==> src/rtl/placar_shot_display_pkg.sv <==
// Shared scoreboard display definitions: shot-clock states, active-low segment codes and limits.
package placar_pkg;

    typedef enum logic [1:0] {
        RUN,
        BUZZ,
        EXPIRED
    } shotState_e;

    localparam logic [6:0] SEG_0     = 7'h40;
    localparam logic [6:0] SEG_1     = 7'h79;
    localparam logic [6:0] SEG_2     = 7'h24;
    localparam logic [6:0] SEG_3     = 7'h30;
    localparam logic [6:0] SEG_4     = 7'h19;
    localparam logic [6:0] SEG_5     = 7'h12;
    localparam logic [6:0] SEG_6     = 7'h02;
    localparam logic [6:0] SEG_7     = 7'h78;
    localparam logic [6:0] SEG_8     = 7'h00;
    localparam logic [6:0] SEG_9     = 7'h10;
    localparam logic [6:0] SEG_BLANK = 7'h7F;
    localparam logic [6:0] SEG_DASH  = 7'h3F;

    localparam logic [4:0] MAX_SHOT  = 5'd24;

endpackage

==> src/rtl/placar_shot_display_seg7_decoder.sv <==
// Combinational BCD digit to active-low gfedcba segments; shared with the game-clock display.
module seg7_decoder
    import placar_pkg::*;
(
    input  logic [3:0] digit,
    output logic [6:0] seg
);

    // Codes above 9 never reach a real digit position, so they fall back to blank.
    always_comb begin
        seg = SEG_BLANK;
        case (digit)
            4'd0:    seg = SEG_0;
            4'd1:    seg = SEG_1;
            4'd2:    seg = SEG_2;
            4'd3:    seg = SEG_3;
            4'd4:    seg = SEG_4;
            4'd5:    seg = SEG_5;
            4'd6:    seg = SEG_6;
            4'd7:    seg = SEG_7;
            4'd8:    seg = SEG_8;
            4'd9:    seg = SEG_9;
            default: seg = SEG_BLANK;
        endcase
    end

endmodule

==> src/rtl/placar_shot_display.sv <==
// Shot-clock display: synchronise/filter the countdown, scan two 7-seg digits, flag violations.
// Optional LEADING_ZERO_BLANK_EN blanks a zero tens digit while running.
module placar_shot_display
    import placar_pkg::*;
#(
    parameter int SCAN_DIV    = 50000,
    parameter int BUZZ_CYCLES = 50000000,
    parameter int BLINK_DIV   = 25000000
) (
    input  logic       clock,
    input  logic       resetN,
    input  logic [4:0] cronometro,
    output logic [6:0] seg,
    output logic [1:0] digitEn,
    output logic       buzzer,
    output logic       violation
);

    localparam int SCAN_W  = $clog2(SCAN_DIV + 1);
    localparam int BUZZ_W  = $clog2(BUZZ_CYCLES + 1);
    localparam int BLINK_W = $clog2(BLINK_DIV + 1);

    localparam logic [SCAN_W-1:0]  SCAN_LAST  = SCAN_W'(SCAN_DIV - 1);
    localparam logic [BUZZ_W-1:0]  BUZZ_LOAD  = BUZZ_W'(BUZZ_CYCLES - 1);
    localparam logic [BLINK_W-1:0] BLINK_LAST = BLINK_W'(BLINK_DIV - 1);

    logic [4:0]         sync1, sync2, stableVal;
    shotState_e         state, nextState;
    logic [BUZZ_W-1:0]  buzzCnt, nextBuzzCnt;
    logic [BLINK_W-1:0] blinkCnt, nextBlinkCnt;
    logic               blinkOn, nextBlinkOn;
    logic               armed, nextArmed;
    logic [SCAN_W-1:0]  scanCnt, nextScanCnt;
    logic               activeDigit, nextDigit;
    logic [3:0]         tensVal, unitsVal, digitVal;
    logic [6:0]         decoded, nextSeg;
    logic               stableNonZero;

    assign stableNonZero = (stableVal != 5'd0);

    // A value is accepted only once both synchroniser stages agree, which drops one-cycle glitches.
    always_ff @(posedge clock) begin
        if (!resetN) begin
            sync1       <= '0;
            sync2       <= '0;
            stableVal   <= '0;
            state       <= RUN;
            buzzCnt     <= '0;
            blinkCnt    <= '0;
            blinkOn     <= 1'b1;
            armed       <= 1'b0;
            scanCnt     <= '0;
            activeDigit <= 1'b0;
        end else begin
            sync1       <= cronometro;
            sync2       <= sync1;
            if (sync1 == sync2)
                stableVal <= sync2;
            state       <= nextState;
            buzzCnt     <= nextBuzzCnt;
            blinkCnt    <= nextBlinkCnt;
            blinkOn     <= nextBlinkOn;
            armed       <= nextArmed;
            scanCnt     <= nextScanCnt;
            activeDigit <= nextDigit;
        end
    end

    // Reload is checked before buzz expiry so a reload on the last buzz cycle wins.
    always_comb begin
        nextState    = state;
        nextBuzzCnt  = buzzCnt;
        nextBlinkCnt = '0;
        nextBlinkOn  = 1'b1;
        case (state)
            RUN: begin
                if (armed && !stableNonZero) begin
                    nextState   = BUZZ;
                    nextBuzzCnt = BUZZ_LOAD;
                end
            end
            BUZZ: begin
                if (stableNonZero)
                    nextState = RUN;
                else if (buzzCnt == '0)
                    nextState = EXPIRED;
                else
                    nextBuzzCnt = buzzCnt - BUZZ_W'(1);
            end
            EXPIRED: begin
                if (stableNonZero) begin
                    nextState = RUN;
                end else if (blinkCnt == BLINK_LAST) begin
                    nextBlinkOn = ~blinkOn;
                end else begin
                    nextBlinkCnt = blinkCnt + BLINK_W'(1);
                    nextBlinkOn  = blinkOn;
                end
            end
            default: nextState = RUN;
        endcase

        nextArmed = armed;
        if (stableNonZero)
            nextArmed = 1'b1;
        else if (nextState == BUZZ && state == RUN)
            nextArmed = 1'b0;

        nextScanCnt = (scanCnt == SCAN_LAST) ? '0 : scanCnt + SCAN_W'(1);
        nextDigit   = (scanCnt == SCAN_LAST) ? ~activeDigit : activeDigit;
    end

    always_comb begin
        tensVal  = 4'd0;
        unitsVal = stableVal[3:0];
        if (stableVal >= 5'd20) begin
            tensVal  = 4'd2;
            unitsVal = 4'(stableVal - 5'd20);
        end else if (stableVal >= 5'd10) begin
            tensVal  = 4'd1;
            unitsVal = 4'(stableVal - 5'd10);
        end
    end

    // Outside RUN the panel shows "00", so only RUN feeds the real digit value into the decoder.
    always_comb begin
        digitVal = 4'd0;
        if (nextState == RUN)
            digitVal = nextDigit ? tensVal : unitsVal;
    end

    seg7_decoder digitDecoder (
        .digit (digitVal),
        .seg   (decoded)
    );

    always_comb begin
        nextSeg = decoded;
        case (nextState)
            RUN: begin
                if (stableVal > MAX_SHOT)
                    nextSeg = SEG_DASH;
`ifdef LEADING_ZERO_BLANK_EN
                else if (nextDigit && tensVal == 4'd0)
                    nextSeg = SEG_BLANK;
`endif
            end
            EXPIRED: begin
                if (!nextBlinkOn)
                    nextSeg = SEG_BLANK;
            end
            default: nextSeg = decoded;
        endcase
    end

    always_ff @(posedge clock) begin
        if (!resetN) begin
            seg       <= SEG_BLANK;
            digitEn   <= 2'b11;
            buzzer    <= 1'b0;
            violation <= 1'b0;
        end else begin
            seg       <= nextSeg;
            digitEn   <= nextDigit ? 2'b01 : 2'b10;
            buzzer    <= (nextState == BUZZ);
            violation <= (nextState != RUN);
        end
    end

endmodule

==> config.mk <==
export PLATFORM = ihp-sg13g2
export DESIGN_NAME = placar_shot_display
export DESIGN_NICKNAME = d
export VERILOG_FILES = /design/src/rtl/placar_shot_display_pkg.sv /design/src/rtl/placar_shot_display_seg7_decoder.sv /design/src/rtl/placar_shot_display.sv
export SDC_FILE = /design/constraint.sdc
export NUM_CORES = 1
export LEC_CHECK = 0
export ABC_AREA = 1
export BUFFER_PORTS_ARGS = -buffer_cell sg13g2_buf_2
export CAP_MARGIN = 30
export CORE_MARGIN = 20
export CORE_UTILIZATION = 32
export DETAILED_ROUTE_END_ITERATION = 7
export GPL_TIMING_DRIVEN = 1
export PLACE_DENSITY = 0.44
export SLEW_MARGIN = 10
export SYNTH_ARGS = -nofsm -noshare
export SYNTH_HDL_FRONTEND = slang
export SYNTH_SLANG_ARGS = --single-unit
==> constraint.sdc <==
create_clock -name clock -period 4.5 [get_ports clock]
set_input_delay 0.45 -clock clock [delete_from_list [all_inputs] [get_ports clock]]
set_output_delay 0.45 -clock clock [all_outputs]
set_load 0.02 [all_outputs]
==> run summary, run 1 <==
• 0 — post-CTS sizing
• 0.30 ns — clock latency of the later-clocked register in the worst-skew pair
• 10.7% — global routing usage on Metal2
• 601 — post-synthesis instance total
• 0.00355 sq mm — Multi-input gate area
• 1 — number of max-fanout violations in the final report
• sg13g2_buf_8 — clk root buf
• flop to flop — path type of the worst setup path
• 743 — number of nets in the layout
• 0.00897 sq mm — post-synthesis instance area
• 0 — number of violations of the max-capacitance limit
• 0.115% — Metal4 capacity usage during global routing
• 0 — hold-fix buffer count after cts
• 33.0% — Initial Util
• 0.0430 sq mm — DIE AREA
• 5.10 — via/cell ratio
• 97 — synthesis-stage register bit count
• 0 — Well-Tap Cells
• 8.28% — fraction of final layout cells sized beyond drive strength 1
• 97 — TritonCTS sink count
• 0.00559 ns — setup skew after layout
• 0.00475 sq mm — area occupied by registers
• 1748 — Filler cells
• 2.18 ns — crit path time final
• 8 — Max Fanout on Critical Path
• 29 — distinct cell type count after synthesis
• 0 — Final Max Tran Viols
• 0 — DRC violation count after routing
• 4 — number of levels the H-tree was split into
• 3934 — via count of the first global-routing pass
• 4 — first-pass iteration count of the detailed router
• 197 — violation count after the first detailed-route iteration
• 0.453 — Placer Congestion
• 0 — antenna violations before repair
• 18.0% — synthesis-to-finish area growth
• 7.18% — Metal3 Resource Use GR
• fanout limit — violated checks
• 9980 um — half-perimeter wire length after detailed placement
• 4.41% — GRT Total Usage
• 460 MHz — upper clock frequency limit
• 207 um — die width
• 17 — largest net degree at the start of global routing
• 21900 um — wire length of the first global-routing pass
• 0 — GRT Residual Overflow
• 0.0272 sq mm — area inside the core boundary
• 0.03 ns — Worst-path clk slew
• no — unrepaired setup endpoints after global routing
• 18 — top-level port count
• 0 — DRT antenna net count
• 1 — number of warnings issued by yosys
• 2.36 ns — arrival time reported for the critical path endpoint
• finished with violations — run status
• 0 — Final Hold Violating Endpoints
• 17 — clock buffer count from CTS
• 1.07 uW — Lkg Pwr
• 17 — Port Buffers
• built — CTS tree
• 0 — Post-CTS Repair Setup Buffers
• 0 ns — Post-Route Setup TNS
• 53.0% — sequential area share after synthesis
• 207 um — Die Ht
• 14.9 sq um — syn avg cell area
• sg13g2_dfrbpq_1, sg13g2_tiehi, sg13g2_nor2_1 — top library cells by usage in the layout, fill and taps aside
• 17.5 um — average wire per cell in the routed design
• 43 — # rows
• flop — Critical Path Start Type
• 0 — number of antenna repair diodes
• 227 mW/mm^2 — total power density per cell area
• 0.574 ns — slew at the pin closest to its max-slew limit
• Metal2 — most used routing layer in global routing
• 2410 uW — overall power after layout
• 3.00 mV — Peak supply drop
• 48.3% — fraction of the cycle the final worst path needs
• 77.1% — normalized max-slew margin
• 4.68 ns — required time at the worst-slack endpoint
• flop — Critical Path End Type
• 3818 — count of vias placed by the detailed router
• flop to flop — worst hold path type
• 0 — Final setup violation count
• 13100 um — Total Routed Length
• 2 — Max clock buf depth
-- cell families after synthesis --
logic type | after synthesis | synth area share [%]
AO/OA/AOI/OAI | 48 | 4.98
XOR/XNOR | 13 | 2.10
buffers and inverters | 96 | 7.30
flip-flops | 97 | 53.0
other | 1 | 0.0809
AND/OR/NAND/NOR | 346 | 32.6
-- flip-flops by register name, indices dropped and copies added, names as in the netlist --
name and count:
seg 7, state 2, digitEn 2, buzzCnt 26
sync1 5, sync2 5, activeDigit 1, scanCnt 16
violation 1, armed 1, stableVal 5, blinkCnt 25
blinkOn 1
-- power by group --
part           internal, uW  switching, uW
combinational           109            204
clock                   542            273
sequential             1250           28.3
-- worst paths after layout --
check | start | cells after the start | to | slack (ns)
max | buzzCnt[0] | 13 | buzzCnt[6] | 2.32
min | blinkCnt[0] | 1 | blinkCnt[0] | 0.27
max reg2reg | buzzCnt[0] | 13 | buzzCnt[6] | 2.32
min reg2reg | blinkCnt[0] | 1 | blinkCnt[0] | 0.27
-- layout make-up --
| class | count | area share, % |
|---|---|---|
| clock buffer | 17 | 7.08 |
| clock inverter | 15 | 0.772 |
| inverter | 77 | 4.01 |
| multi-input combinational | 407 | 33.6 |
| sequential | 97 | 44.9 |
| tie | 97 | 6.65 |
| timing repair buffer | 39 | 2.97 |
-- cell usage after synthesis, drive strengths merged --
| master | number | area share, % |
|---|---|---|
| a21oi | 30 | 3.0 |
| a221oi | 2 | 0.32 |
| and2 | 2 | 0.20 |
| buf | 19 | 2.6 |
| dfrbpq | 97 | 53 |
| inv | 77 | 4.7 |
| nand2 | 99 | 8.3 |
| nand2b | 8 | 0.81 |
| nand3 | 36 | 3.6 |
| nand3b | 3 | 0.42 |
| nand4 | 8 | 0.97 |
| nor2 | 107 | 9.2 |
| nor2b | 20 | 2.1 |
| nor3 | 54 | 5.8 |
| nor4 | 7 | 0.85 |
| o21ai | 16 | 1.6 |
| or2 | 1 | 0.10 |
| or3 | 1 | 0.14 |
| tiehi | 1 | 0.081 |
| xnor2 | 9 | 1.5 |
| xor2 | 4 | 0.65 |
-- metal layers --
layer | vias up | wire length, um | part of all wire, %
Metal1 | 2183 | - | -
Metal2 | 1612 | 7170 | 55
Metal3 | 23 | 5780 | 44
Metal4 | 0 | 175 | 1.3
Metal5 | - | 0 | 0
-- critical path, stage by stage (launching register included) --
cell,delay (ns)
sg13g2_dfrbpq_1,0.20
sg13g2_nor2_2,0.09
sg13g2_nand4_1,0.22
sg13g2_nor3_2,0.18
sg13g2_nand4_1,0.27
sg13g2_nor3_2,0.23
sg13g2_nand4_1,0.20
sg13g2_nand2_2,0.07
sg13g2_nand2_2,0.11
sg13g2_buf_1,0.17
sg13g2_buf_1,0.16
sg13g2_nand3_1,0.06
sg13g2_nand2_1,0.05
sg13g2_nor2_1,0.05
-- per-stage QoR --
stage / instances / setup slack [ns] / hold slack (ns) / util (%) / instance area (sq um)
final: 749 / 2.32 / 0.268 / 39.0 / 10600
after global routing: 749 / 1.94 / 0.268 / 39.0 / 10600
after CTS: 749 / 2.23 / 0.257 / 39.0 / 10600
after detailed placement: 717 / 2.27 / 0.260 / 35.9 / 9750
after global placement: 717 / 2.37 / 0.259 / 35.9 / 9750
after floorplan: 697 / 2.77 / 0.246 / - / 9670
No activity file was read; power rests on OpenSTA's default activity.
==> inputs of run 2 (changes only) <==
PLACE_DENSITY = 0.45   (was 0.44)
clock period = 1.9 ns   (was 4.5 ns; I/O delays follow)
==> run 2 against run 1 <==
The run still ends with fanout limit unresolved; combinational power rose to 2.7 times the previous value; non-clock buffer count rose by 27; via count rose by 1.6%; clock power rose by 140%; core utilization rose by 1.1 points; critical path depth rose by 2; routed wire length rose by 1.9%; die area did not move; cell count rose by 3.6%; largest cell class unchanged; design area rose by 2.8%; setup slack got worse by 2.1 ns.
==> run summary, run 2 (synthesized netlist as in run 1, its figures left out) <==
• finished with violations — run status, unchanged
• fanout limit — violated checks, unchanged
• 2 — Max clock buf depth, unchanged
• nand2_2 -> nor2b_2 -> nand2_2 -> nor2b_2 -> nand2_2 -> nor2_2 -> nand2_2 -> nor3_2 -> nand2_2 -> nor2_2 -> nand2_2 -> nor3_2 -> buf_1 -> nand4_1 -> a21oi_1 — cell chain of the critical path, was nor2_2 -> nand4_1 -> nor3_2 -> nand4_1 -> nor3_2 -> nand4_1 -> nand2_2 -> nand2_2 -> buf_1 -> buf_1 -> nand3_1 -> nand2_1 -> nor2_1
• buzzCnt — Biggest register, unchanged
• 17 — Port Buffers, unchanged
• 84.0% — normalized max-slew margin, was 77.1%
• 1.05 uW — Lkg Pwr, was 1.07 uW
• 43 — # rows, unchanged
• 0 — Final setup violation count, unchanged
• 207 um — Die Ht, unchanged
• 17.2 um — average wire per cell in the routed design, was 17.5 um
• 1220 uW — switching pwr, was 505 uW
• 13400 um — Total Routed Length, was 13100 um
• 170 — violation count after the first detailed-route iteration, was 197
• sg13g2_nand2_2 — dominant cell type by count on the critical path, was sg13g2_nand4_1
• cronometro[2] — beginning of the worst hold path, was blinkCnt[0]
• 18 — top-level port count, unchanged
• blinkCnt[21] — Critical path destination, was buzzCnt[6]
• 4.43% — GRT Total Usage, was 4.41%
• 0.0109 sq mm — Finished Cell Area, was 0.0106 sq mm
• 0.20 ns — biggest cell delay along the critical path, was 0.27 ns
• 0.453 — Placer Congestion, unchanged
• 33.0% — Initial Util, unchanged
• 5790 uW — overall power after layout, was 2410 uW
• sg13g2_dfrbpq_1, sg13g2_tiehi, sg13g2_nor2_1 — top library cells by usage in the layout, fill and taps aside, unchanged
• 0.00360 sq mm — Multi-input gate area, was 0.00355 sq mm
• 14.5% — part of the power in combinational logic, was 13.0%
• 3879 — count of vias placed by the detailed router, was 3818
• 0 — Well-Tap Cells, unchanged
• simple AND/OR/NAND/NOR gates — kind of cell adding the most delay to the critical path, unchanged
• 0 — Final Max Tran Viols, unchanged
• blinkCnt[21] — Crit Reg-Reg Endpoint, was buzzCnt[6]
• input pin to flop — worst hold path type, was flop to flop
• 4 — first-pass iteration count of the detailed router, unchanged
• blinkCnt[0] — launch point of the critical path, was buzzCnt[0]
• 2.07 ns — required time at the worst-slack endpoint, was 4.68 ns
• 0 — DRT antenna net count, unchanged
• 97 — TritonCTS sink count, unchanged
• 52.2% — sequential cell fraction of total power, was 53.0%
• 770 — number of nets in the layout, was 743
• 0.03 ns — Worst-path clk slew, about the same
• 0.18 ns — worst setup slack for register-to-register paths, was 2.32 ns
• flop — Critical Path End Type, unchanged
• 22200 um — wire length of the first global-routing pass, was 21900 um
• built — CTS tree, unchanged
• 0 — Final Hold Violating Endpoints, unchanged
• 21.2% — synthesis-to-finish area growth, was 18.0%
• 26 — max reg flops, unchanged
• 10.7% — fraction of final layout cells sized beyond drive strength 1, was 8.28%
• blinkCnt[0] — Crit Reg-Reg Startpoint, was buzzCnt[0]
• 0 — GRT Residual Overflow, unchanged
• 193 um — total length of routed Metal4 wires, was 175 um
• 33.3% — share of total power in the clock network, was 33.9%
• 1764 — Filler cells, was 1748
• flop to flop — path type of the worst setup path, unchanged
• 1 — number of max-fanout violations in the final report, unchanged
• 3950 — via count of the first global-routing pass, was 3934
• 1 — crit path buf inv count, was 2
• 7290 um — Routed Metal2 length, was 7170 um
• 0.30 ns — clock latency of the later-clocked register in the worst-skew pair, about the same
• 583 MHz — upper clock frequency limit, was 460 MHz
• flop — Critical Path Start Type, unchanged
• sg13g2_buf_8 — clk root buf, unchanged
• 10.2 mV — Peak supply drop, was 3.00 mV
• 0.400 ns — slew at the pin closest to its max-slew limit, was 0.574 ns
• 5.00 — via/cell ratio, was 5.10
• 15 — Worst Reg-to-Reg Cells, was 13
• 4 — number of levels the H-tree was split into, unchanged
• 0.0430 sq mm — DIE AREA, unchanged
• 0.0272 sq mm — area inside the core boundary, unchanged
• 17 — largest net degree at the start of global routing, unchanged
• 17 — clock buffer count from CTS, unchanged
• 1.89 ns — arrival time reported for the critical path endpoint, was 2.36 ns
• 533 mW/mm^2 — total power density per cell area, was 227 mW/mm^2
• 1.72 ns — crit path time final, was 2.18 ns
• sg13g2_dfrbpq_1 — slowest stage cell on the critical path, was sg13g2_nand4_1
• 0.00992 sq mm — standard cell area after detailed placement, was 0.00975 sq mm
• 10100 um — half-perimeter wire length after detailed placement, was 9980 um
• 4570 uW — internal power, was 1900 uW
• 0 — number of violations of the max-capacitance limit, unchanged
• 0 — antenna violations before repair, unchanged
• 0.00475 sq mm — area occupied by registers, unchanged
• 207 um — die width, unchanged
• 0.0324 ns — hold_ws, was 0.268 ns
• 21.1% — net switching fraction of the power, was 21.0%
• 5 — Max Fanout on Critical Path, was 8
• 90.3% — fraction of the cycle the final worst path needs, was 48.3%
• Metal4 — topmost layer with routed signal wires, unchanged
• buzzCnt (26), blinkCnt (25), scanCnt (16) — largest registers, unchanged
• 5890 um — Metal3 Wirelength, was 5780 um
• 15 — depth of the critical timing path with buffers and inverters included, was 13
• 0.00406 ns — setup skew after layout, was 0.00559 ns
• 0 — DRC violation count after routing, unchanged
• 0 — number of antenna repair diodes, unchanged
-- run 2: changes by cell type in the layout (fill, tap and decap cells not counted), sizes merged --
cell,delta
buf,+27
-- run 2: per-stage QoR --
stage	util [%]	setup WS [ns]	TNS, ns	instances
finish	40.0	0.184	0	776
global route	40.0	-0.0316	-0.122	776
CTS	39.6	0.0811	0	765
detailed placement	36.5	0.0958	0	733
global placement	36.5	0.110	0	733
floorplan	-	0.166	0	697
-- run 2: worst min-delay path by stage --
stage / cells after the start / slack, ns / end
finish: 3 / 0.03 / sync1[2]
global route: 3 / 0.01 / sync1[2]
CTS: 3 / 0.0007 / sync1[2]
detailed placement: 1 / 0.26 / blinkCnt[0]
global placement: 1 / 0.26 / blinkCnt[0]
floorplan: 1 / 0.25 / blinkCnt[0]
-- run 2: cell type report --
class | count | area share, %
tie | 97 | 6.47
sequential | 97 | 43.7
clock buffer | 17 | 6.89
multi-input combinational | 407 | 33.1
clock inverter | 15 | 0.751
timing repair buffer | 66 | 5.19
inverter | 77 | 3.90
-- run 2: tightest hold or removal path, delay by kind of cell --
kind,cells,cell delay [ns]
and+or+nand+nor,1,0.03
buffers and inverters,2,0.08
-- run 2: repair_timing --
action                     4_1_cts  5_1_grt
setup endpoints to repair        0       47
gates resized for setup          0       11
hold buffers                     0        0
setup buffers                    0       11
hold endpoints to repair         0        0
-- run 2: power groups by stage --
| stage | Combinational (uW) | Sequential [uW] | Clock [uW] |
|---|---|---|---|
| 3_3_place_gp | 814 | 3050 | 0 |
| 6_report | 838 | 3020 | 1930 |
| 4_1_cts | 824 | 3020 | 1990 |
| 2_1_floorplan | 617 | 3050 | 0 |
| 3_5_place_dp | 821 | 3050 | 0 |
| 5_1_grt | 950 | 3040 | 2070 |
-- run 2: per-layer routing --
| metal | GRT usage, % | vias to the layer above |
|---|---|---|
| Metal3 | 7.22 | 41 |
| Metal4 | 0 | 0 |
| Metal2 | 10.9 | 1599 |
| Metal5 | 0 | - |
| Metal1 | - | 2239 |
==> inputs of run 3 (changes only) <==
PLACE_DENSITY = not set   (was 0.45)
RECOVER_POWER = 100   (was not set)
==> run 3 against run 2 <==
The run still ends with fanout limit unresolved; setup slack lost 0.032 ns; largest power group unchanged; routed wire length decreased by 5.4%; design area is 0.92% lower; clock skew increased by 0.0028 ns; clock-buffer cell count stayed put; sequential share of layout area rose by 0.40 points; register-to-register slack got worse by 0.03 ns; power down 1.2%; sequential cell count unchanged; critical endpoint is now blinkCnt[17].
==> run summary, run 3 (synthesized netlist as in run 1, its figures left out) <==
• finished with violations — run status, unchanged
• fanout limit — violated checks, unchanged
• 33.4% — share of total power in the clock network, was 33.3%
• 207 um — Die Ht, unchanged
• 17 — largest net degree at the start of global routing, unchanged
• 13.7% — part of the power in combinational logic, was 14.5%
• 0 — DRT antenna net count, unchanged
• 0 — Final Hold Violating Endpoints, unchanged
• 5.02 — via/cell ratio, was 5.00
• 0 — Final setup violation count, unchanged
• 9650 um — half-perimeter wire length after detailed placement, was 10100 um
• 17 — Port Buffers, unchanged
• 531 mW/mm^2 — total power density per cell area, was 533 mW/mm^2
• 15 — depth of the critical timing path with buffers and inverters included, unchanged
• flop to flop — path type of the worst setup path, unchanged
• 0.0569 ns — Worst Setup Slack post-DPL, was 0.0958 ns
• 1190 uW — switching pwr, was 1220 uW
• 92.0% — fraction of the cycle the final worst path needs, was 90.3%
• blinkCnt[0] — launch point of the critical path, unchanged
• 4.14% — GRT Total Usage, was 4.43%
• 0.23 ns — biggest cell delay along the critical path, was 0.20 ns
• nand2_1 -> nor2b_2 -> nand2_2 -> nor2b_2 -> nand2_2 -> nor2_2 -> nand2_2 -> nor3_2 -> nand2_2 -> nor2_2 -> nand2_2 -> buf_1 -> nor4_1 -> nor2_1 -> nor3_1 — cell chain of the critical path, was nand2_2 -> nor2b_2 -> nand2_2 -> nor2b_2 -> nand2_2 -> nor2_2 -> nand2_2 -> nor3_2 -> nand2_2 -> nor2_2 -> nand2_2 -> nor3_2 -> buf_1 -> nand4_1 -> a21oi_1
• flop — Critical Path Start Type, unchanged
• 17 — clock buffer count from CTS, unchanged
• blinkCnt[0] — Crit Reg-Reg Startpoint, unchanged
• 4 — number of levels the H-tree was split into, unchanged
• 12700 um — Total Routed Length, was 13400 um
• 0 — number of violations of the max-capacitance limit, unchanged
• blinkCnt[17] — Crit Reg-Reg Endpoint, was blinkCnt[21]
• 18 — top-level port count, unchanged
• 3866 — via count of the first global-routing pass, was 3950
• simple AND/OR/NAND/NOR gates — kind of cell adding the most delay to the critical path, unchanged
• 5620 um — Metal3 Wirelength, was 5890 um
• 0 — number of antenna repair diodes, unchanged
• 33.0% — Initial Util, unchanged
• built — CTS tree, unchanged
• 213 um — total length of routed Metal4 wires, was 193 um
• 0.277 ns — slew at the pin closest to its max-slew limit, was 0.400 ns
• 765 — number of nets in the layout, was 770
• buzzCnt — Biggest register, unchanged
• 16.4 um — average wire per cell in the routed design, was 17.2 um
• 39.7% — utilization of the core after routing, was 40.0%
• 89.0% — normalized max-slew margin, was 84.0%
• 1.91 ns — arrival time reported for the critical path endpoint, was 1.89 ns
• 52.9% — sequential cell fraction of total power, was 52.2%
• 1 — crit path buf inv count, unchanged
• 0.0407 ns — hold_ws, was 0.0324 ns
• sg13g2_nor4_1 — slowest stage cell on the critical path, was sg13g2_dfrbpq_1
• 0 — Final Max Tran Viols, unchanged
• sg13g2_dfrbpq_1, sg13g2_tiehi, sg13g2_nor2_1 — top library cells by usage in the layout, fill and taps aside, unchanged
• 0 — GRT Residual Overflow, unchanged
• 0 — DRC violation count after routing, unchanged
• 4530 uW — internal power, was 4570 uW
• 0.0430 sq mm — DIE AREA, unchanged
• 43 — # rows, unchanged
• 207 um — die width, unchanged
• buzzCnt (26), blinkCnt (25), scanCnt (16) — largest registers, unchanged
• 2.07 ns — required time at the worst-slack endpoint, about the same
• 0.152 ns — setup slack of the critical path after layout, was 0.184 ns
• blinkCnt[17] — Critical path destination, was blinkCnt[21]
• 572 MHz — upper clock frequency limit, was 583 MHz
• 8.69% — fraction of final layout cells sized beyond drive strength 1, was 10.7%
• 1 — number of max-fanout violations in the final report, unchanged
• 0.03 ns — Worst-path clk slew, about the same
• 20900 um — wire length of the first global-routing pass, was 22200 um
• 1.75 ns — crit path time final, was 1.72 ns
• 20.1% — synthesis-to-finish area growth, was 21.2%
• 20.9% — net switching fraction of the power, was 21.1%
• 1.06 uW — Lkg Pwr, was 1.05 uW
• 2 — Max clock buf depth, unchanged
• 0 — antenna violations before repair, unchanged
• 0 — Well-Tap Cells, unchanged
• 0.15 ns — worst setup slack for register-to-register paths, was 0.18 ns
• 3873 — count of vias placed by the detailed router, was 3879
• 4 — Max Fanout on Critical Path, was 5
• 15 — Worst Reg-to-Reg Cells, unchanged
• 0.30 ns — clock latency of the later-clocked register in the worst-skew pair, about the same
• input pin to flop — worst hold path type, unchanged
• sg13g2_nand2_2 — dominant cell type by count on the critical path, unchanged
• 6820 um — Routed Metal2 length, was 7290 um
• 97 — TritonCTS sink count, unchanged
• sg13g2_buf_8 — clk root buf, unchanged
• flop — Critical Path End Type, unchanged
• 4 — first-pass iteration count of the detailed router, unchanged
• 0.472 — Placer Congestion, was 0.453
• 26 — max reg flops, unchanged
• 0.00690 ns — setup skew after layout, was 0.00406 ns
• 8.65 mV — Peak supply drop, was 10.2 mV
• 5720 uW — overall power after layout, was 5790 uW
• 127 — violation count after the first detailed-route iteration, was 170
• 0.0272 sq mm — area inside the core boundary, unchanged
run 3: cell types whose count changed in the layout (fill, tap and decap cells not counted):
| cell | previous run | this run |
|---|---|---|
| sg13g2_buf_1 | 39 | 50 |
| sg13g2_buf_2 | 22 | 10 |
| sg13g2_buf_4 | 4 | 1 |
| sg13g2_buf_8 | 2 | 1 |
| sg13g2_nor2b_1 | 14 | 13 |
| sg13g2_nor2b_2 | 6 | 7 |
| sg13g2_nor3_1 | 49 | 50 |
| sg13g2_nor3_2 | 5 | 4 |
run 3: how the worst min path moves through the flow:
| stage | start | to | slack (ns) | depth (start not counted) |
|---|---|---|---|---|
| global placement | blinkCnt[0] | blinkCnt[0] | 0.26 | 1 |
| CTS | cronometro[0] | sync1[0] | 0.02 | 3 |
| global route | cronometro[1] | sync1[1] | 0.02 | 3 |
| detailed placement | blinkCnt[0] | blinkCnt[0] | 0.26 | 1 |
| floorplan | blinkCnt[0] | blinkCnt[0] | 0.25 | 1 |
| finish | cronometro[0] | sync1[0] | 0.04 | 3 |
run 3: repair_timing:
action,CTS,global route
hold buffers,0,0
endpoints found under the setup margin,0,18
resized for setup,0,14
setup buffers,0,13
run 3: worst reg2reg max path, stage delays in order, from the launching register on:
cell and delay [ns]:
sg13g2_dfrbpq_1 0.19, sg13g2_nand2_1 0.08, sg13g2_nor2b_2 0.09, sg13g2_nand2_2 0.07, sg13g2_nor2b_2 0.08, sg13g2_nand2_2 0.09, sg13g2_nor2_2 0.10, sg13g2_nand2_2 0.07
sg13g2_nor3_2 0.13, sg13g2_nand2_2 0.08, sg13g2_nor2_2 0.07, sg13g2_nand2_2 0.08, sg13g2_buf_1 0.09, sg13g2_nor4_1 0.23, sg13g2_nor2_1 0.08, sg13g2_nor3_1 0.09
run 3: final cells by class:
| cell class | count | area, sq um |
|---|---|---|
| sequential | 97 | 4750 |
| multi-input combinational | 407 | 3590 |
| fill | 1729 | 16400 |
| tie | 97 | 704 |
| inverter | 77 | 425 |
| clock inverter | 15 | 81.6 |
| clock buffer | 17 | 749 |
| timing repair buffer | 61 | 468 |
run 3: power by group through the flow:
stage | Clock, uW | Combinational, uW | Sequential [uW]
detailed placement | 0 | 773 | 3050
CTS | 1960 | 776 | 3030
global route | 2040 | 894 | 3040
global placement | 0 | 762 | 3050
floorplan | 0 | 617 | 3050
finish | 1910 | 786 | 3030
run 3: per-layer routing:
metal / part of all wire [%] / vias up / global-route usage [%]
Metal4: 1.7 / 0 / 0
Metal2: 54 / 1605 / 9.72
Metal3: 44 / 41 / 7.09
Metal5: 0 / - / 0
Metal1: - / 2227 / -
run 3: stage by stage:
step / cells / setup TNS [ns] / cell area (sq um)
4_1_cts: 758 / 0 / 10700
5_1_grt: 771 / -0.00395 / 10800
3_5_place_dp: 726 / 0 / 9820
3_3_place_gp: 726 / 0 / 9820
6_report: 771 / 0 / 10800
2_1_floorplan: 697 / 0 / 9670
